[config.mk]
export PLATFORM = ihp-sg13g2
export DESIGN_NAME = fetch_ctrl
export DESIGN_NICKNAME = d
export VERILOG_FILES = /design/src/rtl/fetch_ctrl.sv
export SDC_FILE = /design/constraint.sdc
export NUM_CORES = 1
export LEC_CHECK = 0
export BUFFER_PORTS_ARGS = -buffer_cell sg13g2_buf_1
export CAP_MARGIN = 5
export CORE_ASPECT_RATIO = 0.9
export CORE_MARGIN = 20
export CORE_UTILIZATION = 40
export CTS_CLUSTER_SIZE = 6
export DETAILED_ROUTE_END_ITERATION = 16
export GPL_TIMING_DRIVEN = 0
export PLACE_DENSITY = 0.74
export RECOVER_POWER = 25
export SLEW_MARGIN = 20
export SYNTH_ARGS = -nofsm -noshare
export SYNTH_HDL_FRONTEND = slang
export SYNTH_SLANG_ARGS = --single-unit
[constraint.sdc]
create_clock -name clk -period 2.75 [get_ports clk]
set_clock_uncertainty 0.1 [all_clocks]
set_input_delay 0.1375 -clock clk [delete_from_list [all_inputs] [get_ports clk]]
set_output_delay 0.1375 -clock clk [all_outputs]
set_load 0.02 [all_outputs]
[src/rtl/fetch_ctrl.sv]
// Instruction fetch controller: issues one instruction-memory request at a time,
// buffers a single returned instruction for decode, handles branch/exception
// redirects by discarding in-flight responses, and sequences fence.i icache flushes.
module fetch_ctrl #(
    parameter logic [31:0] RESET_PC     = 32'h8000_0000,
    parameter int unsigned FENCE_CYCLES = 4
) (
    input  logic        clk,
    input  logic        reset,
    input  logic [1:0]  pc_sel,
    input  logic [31:0] br_target,
    input  logic [31:0] jalr_target,
    input  logic [31:0] exc_target,
    input  logic        fence_i,
    input  logic [31:0] fence_pc,
    input  logic        stall,
    output logic        imem_req_valid,
    output logic [31:0] imem_req_addr,
    input  logic        imem_req_ready,
    input  logic        imem_resp_valid,
    input  logic [31:0] imem_resp_data,
    output logic        inst_valid,
    output logic [31:0] inst,
    output logic [31:0] inst_pc,
    output logic        icache_flush
);

    typedef enum logic [1:0] {
        ST_FETCH = 2'd0,
        ST_WAIT  = 2'd1,
        ST_FLUSH = 2'd2
    } state_t;

    localparam logic [7:0] FENCE_CNT = 8'(FENCE_CYCLES);

    state_t      state_r,         state_n_s;
    logic [31:0] pc_r,            pc_n_s;
    logic [31:0] pc_seq_s;
    logic [31:0] req_pc_r,        req_pc_n_s;
    logic        buf_valid_r,     buf_valid_n_s;
    logic [31:0] buf_inst_r,      buf_inst_n_s;
    logic [31:0] buf_pc_r,        buf_pc_n_s;
    logic        kill_pending_r,  kill_pending_n_s;
    logic        fence_pending_r, fence_pending_n_s;
    logic [7:0]  flush_cnt_r,     flush_cnt_n_s;

    logic        req_valid_s;
    logic        req_fire_s;
    logic        redirect_s;
    logic        fence_take_s;
    logic        outstanding_s;
    logic [31:0] target_s;

    // A request is offered only when idle, the buffer is free and no flush is queued;
    // reset gates it directly so nothing is offered while reset is held.
    assign req_valid_s    = (state_r == ST_FETCH) && !buf_valid_r && !fence_pending_r && !reset;
    assign req_fire_s     = req_valid_s && imem_req_ready;
    assign redirect_s     = (pc_sel != 2'd0);
    assign fence_take_s   = fence_i && !redirect_s;
    // A request is still in flight after this edge if one is just accepted, or we
    // are waiting and its response has not arrived this cycle.
    assign outstanding_s  = req_fire_s || ((state_r == ST_WAIT) && !imem_resp_valid);

    assign imem_req_valid = req_valid_s;
    assign imem_req_addr  = pc_r;
    assign inst_valid     = buf_valid_r;
    assign inst           = buf_inst_r;
    assign inst_pc        = buf_pc_r;
    assign icache_flush   = (state_r == ST_FLUSH);

    // Select the redirect target requested by the branch unit.
    always_comb begin
        target_s = pc_r;
        case (pc_sel)
            2'd1:    target_s = br_target;
            2'd2:    target_s = jalr_target;
            2'd3:    target_s = exc_target;
            default: target_s = pc_r;
        endcase
    end

    // Next-state and datapath update: FSM progression first, then redirect/fence overrides.
    always_comb begin
        state_n_s         = state_r;
        pc_seq_s          = pc_r;
        pc_n_s            = pc_r;
        req_pc_n_s        = req_pc_r;
        buf_valid_n_s     = buf_valid_r;
        buf_inst_n_s      = buf_inst_r;
        buf_pc_n_s        = buf_pc_r;
        kill_pending_n_s  = kill_pending_r;
        fence_pending_n_s = fence_pending_r;
        flush_cnt_n_s     = flush_cnt_r;

        // Decode takes the buffered instruction when it is not stalled.
        if (buf_valid_r && !stall) begin
            buf_valid_n_s = 1'b0;
        end else begin
            buf_valid_n_s = buf_valid_r;
        end

        case (state_r)
            ST_FETCH: begin
                if (fence_pending_r) begin
                    state_n_s         = ST_FLUSH;
                    flush_cnt_n_s     = FENCE_CNT;
                    fence_pending_n_s = 1'b0;
                end else if (req_fire_s) begin
                    state_n_s  = ST_WAIT;
                    req_pc_n_s = pc_r;
                    pc_seq_s   = pc_r + 32'd4;
                end else begin
                    state_n_s = ST_FETCH;
                end
            end
            ST_WAIT: begin
                if (imem_resp_valid) begin
                    state_n_s = ST_FETCH;
                    if (kill_pending_r) begin
                        kill_pending_n_s = 1'b0;
                    end else begin
                        buf_valid_n_s = 1'b1;
                        buf_inst_n_s  = imem_resp_data;
                        buf_pc_n_s    = req_pc_r;
                    end
                end else begin
                    state_n_s = ST_WAIT;
                end
            end
            ST_FLUSH: begin
                if (flush_cnt_r > 8'd1) begin
                    flush_cnt_n_s = flush_cnt_r - 8'd1;
                end else begin
                    flush_cnt_n_s = 8'd0;
                    state_n_s     = ST_FETCH;
                end
            end
            default: begin
                state_n_s = ST_FETCH;
            end
        endcase

        // Redirect beats fence.i; during a flush only the PC (and flush length) change.
        if (redirect_s) begin
            pc_n_s = target_s;
            if (state_r != ST_FLUSH) begin
                buf_valid_n_s    = 1'b0;
                kill_pending_n_s = kill_pending_n_s | outstanding_s;
            end else begin
                buf_valid_n_s = buf_valid_n_s;
            end
        end else if (fence_take_s) begin
            pc_n_s = fence_pc;
            if ((state_r == ST_FLUSH) || ((state_r == ST_FETCH) && fence_pending_r)) begin
                // A flush is already running or starting now; restart its length.
                state_n_s     = ST_FLUSH;
                flush_cnt_n_s = FENCE_CNT;
            end else begin
                buf_valid_n_s     = 1'b0;
                fence_pending_n_s = 1'b1;
                kill_pending_n_s  = kill_pending_n_s | outstanding_s;
            end
        end else begin
            pc_n_s = pc_seq_s;
        end
    end

    // State registers with asynchronous reset; an outstanding request is abandoned on reset.
    always_ff @(posedge clk or posedge reset) begin
        if (reset) begin
            state_r         <= ST_FETCH;
            pc_r            <= RESET_PC;
            req_pc_r        <= RESET_PC;
            buf_valid_r     <= 1'b0;
            buf_inst_r      <= 32'd0;
            buf_pc_r        <= 32'd0;
            kill_pending_r  <= 1'b0;
            fence_pending_r <= 1'b0;
            flush_cnt_r     <= 8'd0;
        end else begin
            state_r         <= state_n_s;
            pc_r            <= pc_n_s;
            req_pc_r        <= req_pc_n_s;
            buf_valid_r     <= buf_valid_n_s;
            buf_inst_r      <= buf_inst_n_s;
            buf_pc_r        <= buf_pc_n_s;
            kill_pending_r  <= kill_pending_n_s;
            fence_pending_r <= fence_pending_n_s;
            flush_cnt_r     <= flush_cnt_n_s;
        end
    end

endmodule

After elaboration in Yosys (flattened, before gate mapping)
Index checks and enable logic that the tools add are counted.
{ "classes": {"n_addsub": 2, "n_lt_le_gt_ge": 1, "eq_ne": 8, "n_mux": 38, "bitwise": 3, "reduce_logical": 23} }
{ "ops": {"columns": ["op", "n"], "rows": [
  ["2-to-1 mux 32 bit", 5],
  ["case mux 32 bit (3 select lines)", 1],
  ["2-to-1 mux 8 bit", 5],
  ["adder 32 x 3 -> 32 bit, second input constant", 1],
  ["2-to-1 mux 1 bit", 20],
  ["case mux 8 bit (2 select lines)", 1],
  ["2-to-1 mux 2 bit", 5],
  ["greater-than comparator 8 x 1 -> 1 bit, second input constant", 1],
  ["logical AND 1 bit", 8],
  ["subtractor 8 x 1 -> 8 bit, second input constant", 1],
  ["equality test 2 bit, second input constant", 3],
  ["logical NOT 1 bit", 6],
  ["case mux 2 bit (3 select lines)", 1],
  ["AND reduction 3 bit", 2],
  ["nonzero test 3 bit", 2],
  ["equality test 2 x 1 -> 1 bit, second input constant", 2],
  ["inequality test 4 x 1 -> 1 bit, second input constant", 1],
  ["AND reduction 4 bit", 1],
  ["inequality test 3 x 1 -> 1 bit, second input constant", 1],
  ["logical NOT 2 bit", 1],
  ["logical OR 1 bit", 2],
  ["inequality test 2 bit, second input constant", 1],
  ["inverter 1 bit", 2],
  ["nonzero test 2 bit", 1],
  ["OR 1 bit", 1]
]} }
{ "totals": {"regBits": 141, "output_inout_bits": 99, "elab_cells": 84} }

Logic depth before layout (Yosys ltp)
Gate-level depths: netlist of run 1.
{ "depth": {"word_depth": 11, "mapped_depth": 10, "ltp_nobuf": 6} }

Least setup slack after synthesis of run 1
Ideal clock, no wire load.
{ "synth_path": {"path_type": "reg-to-reg", "start": "register pc_r[11], in the netlist imem_req_addr[11]", "end": "register pc_r[23], in the netlist imem_req_addr[23]", "setup_time_ns": 0.133, "arrival_time_ns": 1.180, "t_required_ns": 2.517, "setup_slack_ns": 1.337, "stages_incl_launch_ff": 8, "n_path_buf": 2, "period_less_slack_ns": 1.413, "cell_sequence": "dfrbpq_1 -> and4_1 -> nand4_1 -> buf_1 -> or4_1 -> buf_1 -> o21ai_1 -> a221oi_1"} }
{ "synth_between": {"elab_chain_cells": 6} }
{ "synth_lines": {"columns": ["item", "line_no", "text"], "rows": [
  ["start, declared", "37", "logic [31:0] pc_r, pc_n_s;"],
  ["start signal, assigned", "182", "pc_r <= pc_n_s;"],
  ["adder 32 x 3 -> 32 bit", "111", "pc_seq_s = pc_r + 32'd4;"],
  ["2-to-1 mux 32 bit", "108", "end else if (req_fire_s) begin"],
  ["2-to-1 mux 32 bit", "104", "if (fence_pending_r) begin"],
  ["2-to-1 mux 32 bit", "102", "case (state_r)"],
  ["2-to-1 mux 32 bit", "152", "end else if (fence_take_s) begin"],
  ["2-to-1 mux 32 bit", "144", "if (redirect_s) begin"]
]} }
Every way passes these cells. The select of a mux whose other input is x is not followed.
A chain may end at the register's enable or synchronous reset.

Final worst setup path of run 1
{ "layout_path": {"start": "register state_r[0]", "end": "register pc_r[2], in the netlist imem_req_addr[2]"} }
{ "layout_between": {"elab_chain_cells": 7, "word_cells_on_any_way": 8} }
{ "layout_lines": {"columns": ["item", "line_no", "text"], "rows": [
  ["start, declared", "36", "state_t state_r, state_n_s;"],
  ["start signal, assigned", "181", "state_r <= state_n_s;"],
  ["logical NOT 2 bit (*)", "56, 102", null],
  ["logical AND 1 bit (3 in series)", "56", "assign req_valid_s = (state_r == ST_FETCH) && !buf_valid_r && !fence_pending_r && !reset;"],
  ["logical AND 1 bit", "57", "assign req_fire_s = req_valid_s && imem_req_ready;"],
  ["nonzero test 3 bit (no line)", null, null],
  ["AND reduction 4 bit (no line) (*)", null, null]
]} }
Every way passes the cells marked *; elsewhere a longest branch is shown, timed or not.

==> results of run 1 <==
-- layout make-up --
type	instances	area (um2)	share of cell area, %
Multi-Input combinational cell	489	5560	30.8
Clock inverter	13	70.8	0.393
Timing Repair Buffer	388	3330	18.5
Clock buffer	49	1500	8.34
Sequential cell	141	6910	38.3
Buffer	51	463	2.57
Inverter	35	192	1.07
-- per-stage QoR --
| stage | hold slack (ps) | worst slack [ps] |
|---|---|---|
| floorplan | 148 | 1080 |
| detailed placement | 168 | 952 |
| global route | 9.60 | 522 |
| global placement | 154 | 507 |
| CTS | 2.08 | 668 |
| finish | 21.0 | 628 |
-- power groups by stage --
stage / Clock (mW) / Combinational, mW / Sequential [mW]
after floorplan: 0 / 0.791 / 4.35
after global placement: 0 / 1.60 / 4.15
after detailed placement: 0 / 1.67 / 4.16
after CTS: 2.50 / 1.74 / 4.14
after global routing: 2.60 / 1.89 / 4.21
final: 2.50 / 1.73 / 4.14
-- worst paths after layout --
| check | startpoint | end | slack (ps) | cells past startpoint |
|---|---|---|---|---|
| setup reg to reg | state_r[0]$_DFF_PP0_ | imem_req_addr[2]$_DFFE_PP0P_ | 630 | 11 |
| setup / recovery | state_r[0]$_DFF_PP0_ | imem_req_addr[2]$_DFFE_PP0P_ | 630 | 11 |
| max in group asynchronous | reset | req_pc_r[4]$_DFFE_PP0P_ | 1560 | 7 |
| min in group asynchronous | reset | inst[31]$_DFFE_PP0P_ | 210 | 4 |
| hold reg to reg | req_pc_r[31]$_DFFE_PP1P_ | inst_pc[31]$_DFFE_PP0P_ | 170 | 1 |
| hold / removal | fence_pc[5] | imem_req_addr[5]$_DFFE_PP0P_ | 20 | 5 |
-- registers in the layout, indices dropped and copies added (netlist names) --
register	cells
imem_req_addr	32
flush_cnt_r	8
fence_pending_r	1
inst_pc	32
inst	32
req_pc_r	32
state_r	2
inst_valid	1
kill_pending_r	1
-- per-layer routing --
layer | global-route usage (%) | wire length, um | up-vias
Metal5 | 0 | 0 | -
Metal4 | 0.243 | 1380 | 0
Metal3 | 16.6 | 17900 | 211
Metal2 | 25.9 | 19800 | 3523
Metal1 | - | - | 3582
-- critical path, cell delays in order (launching register included) --
cell and delay, ps:
dfrbpq_1 200, or3_1 160, buf_1 120, nor3_1 100, buf_2 120, buf_1 180
buf_2 150, buf_1 200, nand3_1 120, o21ai_1 60, a22oi_1 80, dlygate4sd3_1 400
-- synth_stat cells --
cell type  count  share of area [%]
a21o_1        10               0.97
a21oi_1       40                2.8
a21oi_2        1               0.11
a221oi_1      27                3.0
a22oi_1       13                1.1
and2_1         6               0.41
and3_1         2               0.19
and4_1         2               0.22
buf_1         28                1.5
buf_2         17                1.2
buf_4          4               0.44
buf_8          2               0.36
dfrbpq_1     141                 53
inv_1         35                1.5
mux2_1        88                 12
mux4_1         3               0.87
nand2_1       51                2.8
nand2b_1      30                2.1
nand3_1       15                1.0
nand3b_1       2               0.19
nand4_1       15                1.2
nor2_1        27                1.5
nor2_2         2               0.17
nor2b_1       10               0.69
nor3_1        15                1.0
nor3_2         1               0.12
nor4_1        10               0.83
nor4_2         2               0.33
o21ai_1       99                6.8
or2_1          6               0.41
or3_1          4               0.39
or4_1          4               0.44
xor2_1         4               0.44
-- kinds of logic after synthesis --
logic type,after synthesis,share of synthesized area (%)
simple gates,204,14.1
flops,141,52.7
compound gates,190,14.8
buf+inv,86,4.98
mux,91,13.0
xor+xnor,4,0.443
==> impl_summary.txt, run 1 <==
----------------------------------------------------
[Run status]
  Result of the run ... complete, but fails checks
  Violated checks ... fanout limit

[Logic synthesis]
  Share of synthesized area occupied by flip-flops and latches ... between 50% and 60%
  Synthesized instance count ... 716
  Number of distinct standard cells referenced by the synthesized netlist ... 33
  Syn Std Cell Area ... ~0.013 mm2
  Synth Net Count ... 884
  Syn Area/Cell ... between 15 and 20 um2
  Count of synthesis-stage warnings from yosys ... 1
  Register bit count reported by yosys ... between 100 and 150

[Worst setup path]
  Arrival time worst endpoint ... roughly 2300 ps
  WP data required ... 2900 ps
  Critical path startpoint category ... flop
  Critical path start-end classification ... reg -> reg
  Crit end category ... flop
  Crit-path max FO ... 8

[Floorplanning]
  Num tapcells ... 0
  Floorplan die area ... ~0.049 mm2
  Number of placement rows ... between 40 and 50
  Number of placed I/O pins ... around 270
  Die height ... ~210 um
  Effective utilization at floorplan ... about two fifths
  Floorplan core area ... about 0.032 mm2
  Die width ... ~230 um

[Place]
  Cell count after placement ... approximately 1000
  Count of buffers from port buffering ... 264
  Placed standard-cell area ... between 0.015 and 0.02 mm2
  HPWL reported at the end of detailed placement ... between 30 and 40 mm
  Final RePlAce weighted congestion ... between 0.6 and 0.7

[Pwr]
  Part of the total power dissipated in sequential elements ... roughly 50%
  Switching component of the power ... between 2 and 2.5 mW
  Power density of the placed cells ... ~460 mW/mm2
  Worst-case vdd ir drop ... around 6.5 mV
  Comb power frac ... between 20 and 25%
  Proportion of power drawn by the clock network ... approximately 30%
  Internal Dissipation ... roughly 6.3 mW
  Total power draw ... 8.37 mW
  Switching power as a share of total power ... 24.6%
  Leak ... 984 nW

[Cells and area]
  Nets ... 1323
  Top library cells by usage in the layout, fill and taps aside ... 359 x buf_1, 141 x dfrbpq_1, 99 x o21ai_1
  # fillers ... ~1700
  Area delta synth->final ... 37.4%
  Most frequent standard cell in the layout excluding fill and tap cells ... buf_1
  Final core utilization ... 56.9%
  Non-filler cells, final ... ~1200
  N_diodes ... 0
  Post-layout instance area ... approximately 0.018 mm2
  Ratio of cells with drive above 1 in the final layout ... 6.78%

[Drt]
  Final routed wirelength across all metal layers ... between 30 and 40 mm
  DR DRC count ... 0
  Number of violations reported at the end of detailed-routing iteration 0 ... 377
  Detailed-route vias per instance ... roughly 6.3
  First-pass DRT Iterations ... 4
  Via count of the routed design ... roughly 7300
  WL per Instance ... 33.5 um
  DRT antenna net count ... 0

[Timing]
  Worst rel slew slack ... a little over four fifths
  Share of the cycle needed by the critical path after routing ... between 70 and 80%
  Transition time of the tightest slew-check pin ... ~400 ps
  Number of max-fanout violations in the final report ... 1
  Final total negative setup slack ... 0 ps
  Time the final worst path needs with I/O delays and setup ... ~2100 ps
  RSZ-0062 raised after global routing ... no
  Count of endpoints failing hold in the final timing report ... 0
  Number of setup violations in the final report ... 0
  Pins Over Slew Limit ... 0
  Max Clock Freq ... ~470 MHz

[Clock tree]
  Clock-pin slew on the worst setup and hold paths ... around 20 ps
  TritonCTS clock tree ... built
  Depth of the CTS H-tree ... 5
  Number of setup buffers added after CTS ... 0
  Library cell used as clock root buffer ... buf_8
  Clock latency of the later-clocked register in the worst-skew pair ... between 300 and 400 ps
  CTS-repair resized insts ... 0
  Post-CTS Hold Buffers ... 56
  Total number of clock tree sinks ... about 140
  Number of CTS-inserted buffers ... 49
  Deepest clock path buffer count ... 3

[Flow run]
  Number of max-cap violations ... 0

[GRT]
  Via count of the first global-routing pass ... 7503
  Global-route wire length before repair ... about 57 mm
  Maximum number of pins on one net before global-route repair ... 17
  Total congestion overflow after global routing ... 0
  Antenna violations before repair ... 0
  Overall Global Routing Usage ... approximately a tenth

[Worst hold path]
  Type of the most critical hold path ... in -> reg

----------------------------------------------------
Power figures use the tool's default switching activity.
==> run 2: changes to the inputs <==
--- a/config.mk
+++ b/config.mk
@@ -5,6 +5,7 @@
 export SDC_FILE = /design/constraint.sdc
 export NUM_CORES = 1
 export LEC_CHECK = 0
+export ABC_AREA = 1
 export BUFFER_PORTS_ARGS = -buffer_cell sg13g2_buf_1
 export CAP_MARGIN = 5
 export CORE_ASPECT_RATIO = 0.9
@@ -13,7 +14,7 @@
 export CTS_CLUSTER_SIZE = 6
 export DETAILED_ROUTE_END_ITERATION = 16
 export GPL_TIMING_DRIVEN = 0
-export PLACE_DENSITY = 0.74
+export PLACE_DENSITY = 0.73
 export RECOVER_POWER = 25
 export SLEW_MARGIN = 20
 export SYNTH_ARGS = -nofsm -noshare
==> constraint.sdc (replaced) <==
create_clock -name clk -period 2 [get_ports clk]
set_clock_uncertainty 0.1 [all_clocks]
set_input_delay 0.1 -clock clk [delete_from_list [all_inputs] [get_ports clk]]
set_output_delay 0.1 -clock clk [all_outputs]
set_load 0.02 [all_outputs]
==> impl_summary.txt, run 2 <==
----------------------------------------------------
[Logic synthesis]
  Primary flip-flop cell chosen by synthesis mapping ... dfrbpq_1 (unchanged)
  Register bit count reported by yosys ... 141 (unchanged)
  Number of distinct standard cells referenced by the synthesized netlist ... 28 (was 33)
  Share of synthesized area occupied by flip-flops and latches ... 56.0% (was 52.7%)
  Syn Area/Cell ... 17.6 um2 (was 18.3 um2)
  Most common cell in the netlist ... dfrbpq_1 (unchanged)
  Syn Std Cell Area ... 0.0123 mm2 (was 0.0131 mm2)
  Synth Net Count ... 869 (was 884)
  Synthesized instance count ... 701 (was 716)
  Count of synthesis-stage warnings from yosys ... 1 (unchanged)
  Commonest cells post-synth ... 141 x dfrbpq_1, 110 x nand2_1, 71 x inv_1 (was 141 x dfrbpq_1, 99 x o21ai_1, 88 x mux2_1)
  Cell types with the largest area share after synthesis ... dfrbpq_1 56%, mux2_1 9.4%, nand2_1 6.5%, o21ai_1 5.2%, a22oi_1 3.9% (was dfrbpq_1 53%, mux2_1 12%, o21ai_1 6.8%, a221oi_1 3.0%, nand2_1 2.8%)
  Dominant cell type by area after synthesis ... dfrbpq_1 (unchanged)
  Fraction of post-synthesis cell area in the top cell type by area ... 56.0% (was 52.7%)

[Timing]
  Worst rel slew slack ... 80.3% (was 84.2%)
  Smallest setup slack after layout ... -409 ps (was 628 ps)
  RSZ-0062 raised after global routing ... yes (was no)
  Transition time of the tightest slew-check pin ... 494 ps (was 396 ps)
  Time the final worst path needs with I/O delays and setup ... 2410 ps (was 2120 ps)
  Pins Over Slew Limit ... 0 (unchanged)
  Share of the cycle needed by the critical path after routing ... 120% (was 77.2%)
  Max Clock Freq ... 415 MHz (was 471 MHz)
  Count of endpoints failing hold in the final timing report ... 0 (unchanged)
  Number of setup violations in the final report ... 16 (was 0)
  Number of max-fanout violations in the final report ... 1 (unchanged)

[Floorplanning]
  Floorplan die area ... 0.0465 mm2 (was 0.0489 mm2)
  Die height ... 207 um (was 212 um)
  Effective utilization at floorplan ... 41.1% (was 41.4%)
  Num tapcells ... 0 (unchanged)
  Number of placement rows ... 43 (was 44)
  Floorplan core area ... 0.0300 mm2 (was 0.0317 mm2)
  Die width ... 225 um (was 231 um)
  Number of placed I/O pins ... 267 (unchanged)

[GRT]
  Maximum number of pins on one net before global-route repair ... 17 (unchanged)
  Antenna violations before repair ... 0 (unchanged)
  Via count of the first global-routing pass ... 7613 (was 7503)
  Total congestion overflow after global routing ... 0 (unchanged)
  Global-route wire length before repair ... 57.2 mm (was 57.3 mm)
  Overall Global Routing Usage ... 11.1% (was 10.4%)

[Worst hold path]
  Worst min-delay path startpoint ... fence_pc[3] (was fence_pc[5])
  Type of the most critical hold path ... in -> reg (unchanged)
  End of the worst hold path ... imem_req_addr[3]$_DFFE_PP0P_ (was imem_req_addr[5]$_DFFE_PP0P_)
  Hold Path Depth ... 3 (was 5)

[Drt]
  WL per Instance ... 31.8 um (was 33.5 um)
  Number of violations reported at the end of detailed-routing iteration 0 ... 641 (was 377)
  Via count of the routed design ... 7563 (was 7316)
  Final routed wirelength across all metal layers ... 39.6 mm (was 39.1 mm)
  Detailed-route vias per instance ... 6.07 (was 6.27)
  DRT antenna net count ... 0 (unchanged)
  First-pass DRT Iterations ... 5 (was 4)
  DR DRC count ... 0 (unchanged)

[Run status]
  Violated checks ... fanout limit, setup timing (was fanout limit)
  Result of the run ... complete, but fails checks (unchanged)

[Place]
  Count of buffers from port buffering ... 265 (was 264)
  HPWL reported at the end of detailed placement ... 29.1 mm (was 30.7 mm)
  Placed standard-cell area ... 0.0147 mm2 (was 0.0155 mm2)
  Final RePlAce weighted congestion ... 0.611 (was 0.631)
  Cell count after placement ... 1027 (was 1047)

[Pwr]
  Worst-case vdd ir drop ... 7.65 mV (was 6.50 mV)
  Power density of the placed cells ... 611 mW/mm2 (was 464 mW/mm2)
  Leak ... 889 nW (was 984 nW)
  Total power draw ... 11.3 mW (was 8.37 mW)

[Worst setup path]
  Critical path start-end classification ... reg -> reg (unchanged)
  Crit-path max FO ... 7 (was 8)
  Worst r2r path cells ... 17 (was 11)
  Launch point of the worst reg-to-reg path ... imem_req_addr[3]$_DFFE_PP0P_ (was state_r[0]$_DFF_PP0_)
  Terminus of the critical flop-to-flop path ... imem_req_addr[29]$_DFFE_PP0P_ (was imem_req_addr[2]$_DFFE_PP0P_)
  Arrival time worst endpoint ... 2550 ps (was 2270 ps)
  Critical path startpoint category ... flop (unchanged)
  WP data required ... 2140 ps (was 2900 ps)
  Crit end category ... flop (unchanged)
  Worst-case register-to-register setup slack ... -410 ps (was 630 ps)

[Cells and area]
  # fillers ... 1421 (was 1686)
  Non-filler cells, final ... 1246 (was 1166)
  Ratio of cells with drive above 1 in the final layout ... 8.67% (was 6.78%)
  Most frequent standard cell in the layout excluding fill and tap cells ... buf_1 (unchanged)
  Final core utilization ... 61.8% (was 56.9%)
  N_diodes ... 0 (unchanged)
  Nets ... 1403 (was 1323)
  Top library cells by usage in the layout, fill and taps aside ... 393 x buf_1, 138 x dfrbpq_1, 105 x dlygate4sd3_1 (was 359 x buf_1, 141 x dfrbpq_1, 99 x o21ai_1)
  Post-layout instance area ... 0.0186 mm2 (was 0.0180 mm2)
  Area delta synth->final ... 50.6% (was 37.4%)

[Clock tree]
  TritonCTS clock tree ... built (unchanged)
  Clock-pin slew on the worst setup and hold paths ... 30 ps (was 20 ps)
  Number of CTS-inserted buffers ... 49 (unchanged)
  Clock latency of the later-clocked register in the worst-skew pair ... 370 ps (about the same)
  Total number of clock tree sinks ... 141 (unchanged)
  Library cell used as clock root buffer ... buf_8 (unchanged)
  Depth of the CTS H-tree ... 5 (unchanged)
  Deepest clock path buffer count ... 3 (unchanged)

[Flow run]
  Number of max-cap violations ... 0 (unchanged)

----------------------------------------------------
## run 2: changes by cell type after synthesis, moves of 19 or more
cell / change
a21oi_1: -19
a22oi_1: +31
inv_1: +36
mux2_1: -24
nand2_1: +59
nand2b_1: -25
nor2_1: +19
o21ai_1: -29
## run 2: metrics by stage
stage	hold WS (ps)	setup TNS [ps]	setup slack, ps
finish	5.04	-3660	-409
global route	17.9	-5780	-543
CTS	0.190	-3760	-431
detailed placement	178	-11460	-929
global placement	165	-29000	-861
floorplan	98.1	-2090	-368
## run 2: worst max-delay path by stage
stage,end,depth (start not counted),from,slack (ps)
after floorplan,imem_req_addr[31]$_DFFE_PP1P_,15,imem_req_addr[2]$_DFFE_PP0P_,-370
after global placement,imem_req_addr[31]$_DFFE_PP1P_,15,imem_req_addr[2]$_DFFE_PP0P_,-860
after detailed placement,imem_req_addr[29]$_DFFE_PP0P_,14,imem_req_addr[3]$_DFFE_PP0P_,-930
after CTS,imem_req_addr[29]$_DFFE_PP0P_,17,imem_req_addr[4]$_DFFE_PP0P_,-430
after global routing,imem_req_addr[29]$_DFFE_PP0P_,17,imem_req_addr[3]$_DFFE_PP0P_,-540
final,imem_req_addr[29]$_DFFE_PP0P_,17,imem_req_addr[3]$_DFFE_PP0P_,-410
## run 2: cell type report
class                   count  area, um2  share of cell area (%)
repair buffers            483       4580                    24.6
multi-input cells         448       4750                    25.6
flip-flops and latches    141       6910                    37.2
clock inverters            13       70.8                   0.381
clock buffers              49       1500                    8.10
inverters                  74        425                    2.29
plain buffers              38        336                    1.81
## run 2: where the power goes
group / switching, mW / internal, mW
registers: 0.362 / 5.24
logic: 1.34 / 0.981
clock network: 1.04 / 2.39
total: 2.74 / 8.61
## run 2: worst max-delay path, cell delays in order (launching register included)
cell and delay [ps]:
dfrbpq_2 190, nand3_1 150, nor3_2 150, nand4_1 180, nor3_2 130, nand4_1 170
nor3_2 140, nand4_1 120, buf_2 130, nor3_2 90, nand4_1 100, buf_2 110
nor3_2 100, buf_8 110, nand3_1 120, nand2_1 60, nand3_1 70, a21oi_1 70
## run 2: what timing repair did
item | in CTS | in global routing
resized for setup | 29 | 19
endpoints found under the hold margin | 67 | 1
endpoints found under the setup margin | 27 | 30
setup buffers | 48 | 35
hold buffers | 103 | 3
pin swaps | 18 | 20
## run 2: kinds of logic (layout without fill, tap and decap cells)
family,count (synthesis),in the layout,share of synthesized area (%)
buffers and inverters,112,657,6.05
AO/OA/AOI/OAI,165,165,14.0
multiplexers,64,64,9.42
flip-flops,141,141,56.0
AND/OR/NAND/NOR,219,219,14.5
## run 2: per-layer routing
layer   up-vias  global-route usage (%)  wire [um]
Metal5        -                       0         14
Metal4        2                    1.47       3430
Metal3      420                    17.2      17200
Metal2     3503                    27.0      19000
Metal1     3638                       -          -
==> run 3: changes to the inputs <==
--- a/config.mk
+++ b/config.mk
@@ -5,7 +5,6 @@
 export SDC_FILE = /design/constraint.sdc
 export NUM_CORES = 1
 export LEC_CHECK = 0
-export ABC_AREA = 1
 export BUFFER_PORTS_ARGS = -buffer_cell sg13g2_buf_1
 export CAP_MARGIN = 5
 export CORE_ASPECT_RATIO = 0.9
@@ -14,7 +13,7 @@
 export CTS_CLUSTER_SIZE = 6
 export DETAILED_ROUTE_END_ITERATION = 16
 export GPL_TIMING_DRIVEN = 0
-export PLACE_DENSITY = 0.73
+export PLACE_DENSITY = 0.72
 export RECOVER_POWER = 25
 export SLEW_MARGIN = 20
 export SYNTH_ARGS = -nofsm -noshare
==> impl_summary.txt, run 3 (same netlist as run 1, synthesis figures left out) <==
----------------------------------------------------
[Timing]
  Max Clock Freq ... 520 MHz (was 415 MHz)
  Transition time of the tightest slew-check pin ... 414 ps (was 494 ps)
  Time the final worst path needs with I/O delays and setup ... 1920 ps (was 2410 ps)
  Share of the cycle needed by the critical path after routing ... 96.2% (was 120%)
  Pins Over Slew Limit ... 0 (unchanged)
  Final total negative setup slack ... 0 ps (was -3660 ps)
  Count of endpoints failing hold in the final timing report ... 0 (unchanged)
  RSZ-0062 raised after global routing ... no (was yes)
  Tightest hold margin ... 25.0 ps (was 5.04 ps)
  Number of setup violations in the final report ... 0 (was 16)
  Worst rel slew slack ... 83.5% (was 80.3%)
  Number of max-fanout violations in the final report ... 1 (unchanged)
  Smallest setup slack after layout ... 76.0 ps (was -409 ps)

[Floorplanning]
  Num tapcells ... 0 (unchanged)
  Die width ... 231 um (was 225 um)
  Number of placed I/O pins ... 267 (unchanged)
  Effective utilization at floorplan ... 41.4% (was 41.1%)
  Die height ... 212 um (was 207 um)
  Number of placement rows ... 44 (was 43)
  Floorplan die area ... 0.0489 mm2 (was 0.0465 mm2)
  Floorplan core area ... 0.0317 mm2 (was 0.0300 mm2)

[Drt]
  Number of violations reported at the end of detailed-routing iteration 0 ... 405 (was 641)
  WL per Instance ... 33.3 um (was 31.8 um)
  Via count of the routed design ... 7413 (was 7563)
  Detailed-route vias per instance ... 6.20 (was 6.07)
  DR DRC count ... 0 (unchanged)
  DRT antenna net count ... 0 (unchanged)
  Final routed wirelength across all metal layers ... 39.9 mm (was 39.6 mm)
  First-pass DRT Iterations ... 4 (was 5)

[Clock tree]
  TritonCTS clock tree ... built (unchanged)
  Number of CTS-inserted buffers ... 49 (unchanged)
  Deepest clock path buffer count ... 3 (unchanged)
  Total number of clock tree sinks ... 141 (unchanged)
  Library cell used as clock root buffer ... buf_8 (unchanged)
  Clock-pin slew on the worst setup and hold paths ... 30 ps (about the same)
  Clock latency of the later-clocked register in the worst-skew pair ... 370 ps (about the same)
  Depth of the CTS H-tree ... 5 (unchanged)

[GRT]
  Maximum number of pins on one net before global-route repair ... 17 (unchanged)
  Metal3 Use GR ... 16.7% (was 17.2%)
  Total congestion overflow after global routing ... 0 (unchanged)
  Via count of the first global-routing pass ... 7588 (was 7613)
  Antenna violations before repair ... 1 (was 0)
  Global routing usage on Metal4 ... 0.0180% (was 1.47%)
  Global-route wire length before repair ... 58.2 mm (was 57.2 mm)
  Overall Global Routing Usage ... 10.6% (was 11.1%)
  Busiest grt layer ... Metal2 (unchanged)
  Global-route track usage on Metal2 ... 26.7% (was 27.0%)

[Worst setup path]
  Critical path startpoint category ... input port (was flop)
  Arrival time worst endpoint ... 2060 ps (was 2550 ps)
  Crit-path max FO ... 8 (was 7)
  Critical path start-end classification ... in -> reg (was reg -> reg)
  Worst-case register-to-register setup slack ... 130 ps (was -410 ps)
  Crit end category ... flop (unchanged)
  WP data required ... 2140 ps (about the same)

[Pwr]
  Internal Dissipation ... 8.72 mW (was 8.61 mW)
  Power density of the placed cells ... 625 mW/mm2 (was 611 mW/mm2)
  Switching component of the power ... 2.86 mW (was 2.74 mW)
  Proportion of power drawn by the clock network ... 29.6% (was 30.2%)
  Comb power frac ... 21.2% (was 20.4%)
  Switching power as a share of total power ... 24.7% (was 24.1%)
  Leak ... 967 nW (was 889 nW)
  Part of the total power dissipated in sequential elements ... 49.2% (was 49.4%)
  Worst-case vdd ir drop ... 7.68 mV (was 7.65 mV)

[Place]
  Worst setup timing slack at the placement stage ... 182 ps (was -929 ps)
  Count of buffers from port buffering ... 264 (was 265)
  HPWL reported at the end of detailed placement ... 30.8 mm (was 29.1 mm)
  Final RePlAce weighted congestion ... 0.629 (was 0.611)

[Flow run]
  Number of max-cap violations ... 0 (unchanged)

[Cells and area]
  Area delta synth->final ... 41.2% (was 50.6%)
  Ratio of cells with drive above 1 in the final layout ... 6.77% (was 8.67%)
  Nets ... 1353 (was 1403)
  Most frequent standard cell in the layout excluding fill and tap cells ... buf_1 (unchanged)
  Final core utilization ... 58.4% (was 61.8%)
  Top library cells by usage in the layout, fill and taps aside ... 357 x buf_1, 141 x dfrbpq_1, 99 x o21ai_1 (was 393 x buf_1, 138 x dfrbpq_1, 105 x dlygate4sd3_1)
  N_diodes ... 0 (unchanged)

[Run status]
  Violated checks ... fanout limit (was fanout limit, setup timing)
  Result of the run ... complete, but fails checks (unchanged)

[Worst hold path]
  Type of the most critical hold path ... in -> reg (unchanged)

----------------------------------------------------
[run 3: cell types whose count changed in the layout (fill, tap and decap cells not counted), sizes merged, moves of 18 or more]
cell | previous run | this run
inv | 87 | 48
o21ai | 70 | 99
mux2 | 64 | 88
a21oi | 21 | 41
nand2b | 5 | 30
a22oi | 44 | 13
nand2 | 111 | 51
dlygate4sd3 | 105 | 87
buf | 465 | 431
nor2 | 47 | 29
[run 3: final cells by class]
type                    instances  area [um2]
plain buffers                  51         463
clock buffers                  49        1500
clock inverters                13        70.8
fillers                      1649       13200
inverters                      35         192
multi-input cells             489        5560
flip-flops and latches        141        6910
repair buffers                418        3830
[run 3: final timing paths]
check	start	to	cells past startpoint
worst max-delay path	pc_sel[1]	imem_req_addr[18]$_DFFE_PP0P_	11
min in group asynchronous	reset	req_pc_r[3]$_DFFE_PP0P_	4
worst max register to register	state_r[0]$_DFF_PP0_	imem_req_addr[15]$_DFFE_PP0P_	10
worst min-delay path	fence_pc[26]	imem_req_addr[26]$_DFFE_PP0P_	4
worst min register to register	req_pc_r[15]$_DFFE_PP0P_	req_pc_r[15]$_DFFE_PP0P_	2
max in group asynchronous	reset	inst_pc[25]$_DFFE_PP0P_	6
[run 3: power by group through the flow]
stage | clock network, mW | logic [mW] | registers [mW]
finish | 3.43 | 2.45 | 5.70
global route | 3.58 | 2.66 | 5.80
CTS | 3.43 | 2.44 | 5.70
detailed placement | 0 | 2.31 | 5.72
global placement | 0 | 2.20 | 5.71
floorplan | 0 | 1.09 | 5.98
[run 3: what timing repair did]
item,4_1_cts,5_1_grt
resized for setup,0,2
setup endpoints to repair,0,1
setup buffers,0,0
hold buffers,87,0
endpoints found under the hold margin,59,0
[run 3: metrics by stage]
step | area [um2] | instances | total power, mW
floorplan | 13100 | 716 | 7.06
global placement | 15000 | 980 | 7.90
detailed placement | 15500 | 1047 | 8.03
CTS | 18500 | 1196 | 11.6
global route | 18500 | 1196 | 12.0
finish | 18500 | 1196 | 11.6
[run 3: worst max-delay path: stages]
cell	delay (ps)
buf_1	140
buf_1	140
buf_1	200
buf_1	170
buf_2	180
a221oi_1	60
dlygate4sd3_1	410
a21oi_1	130
dlygate4sd3_1	420
a21oi_1	40
a21oi_1	70
[run 3: layer usage]
metal	vias up	wire, um
Metal1	3667	-
Metal2	3498	20600
Metal3	245	17700
Metal4	3	1540
Metal5	-	12
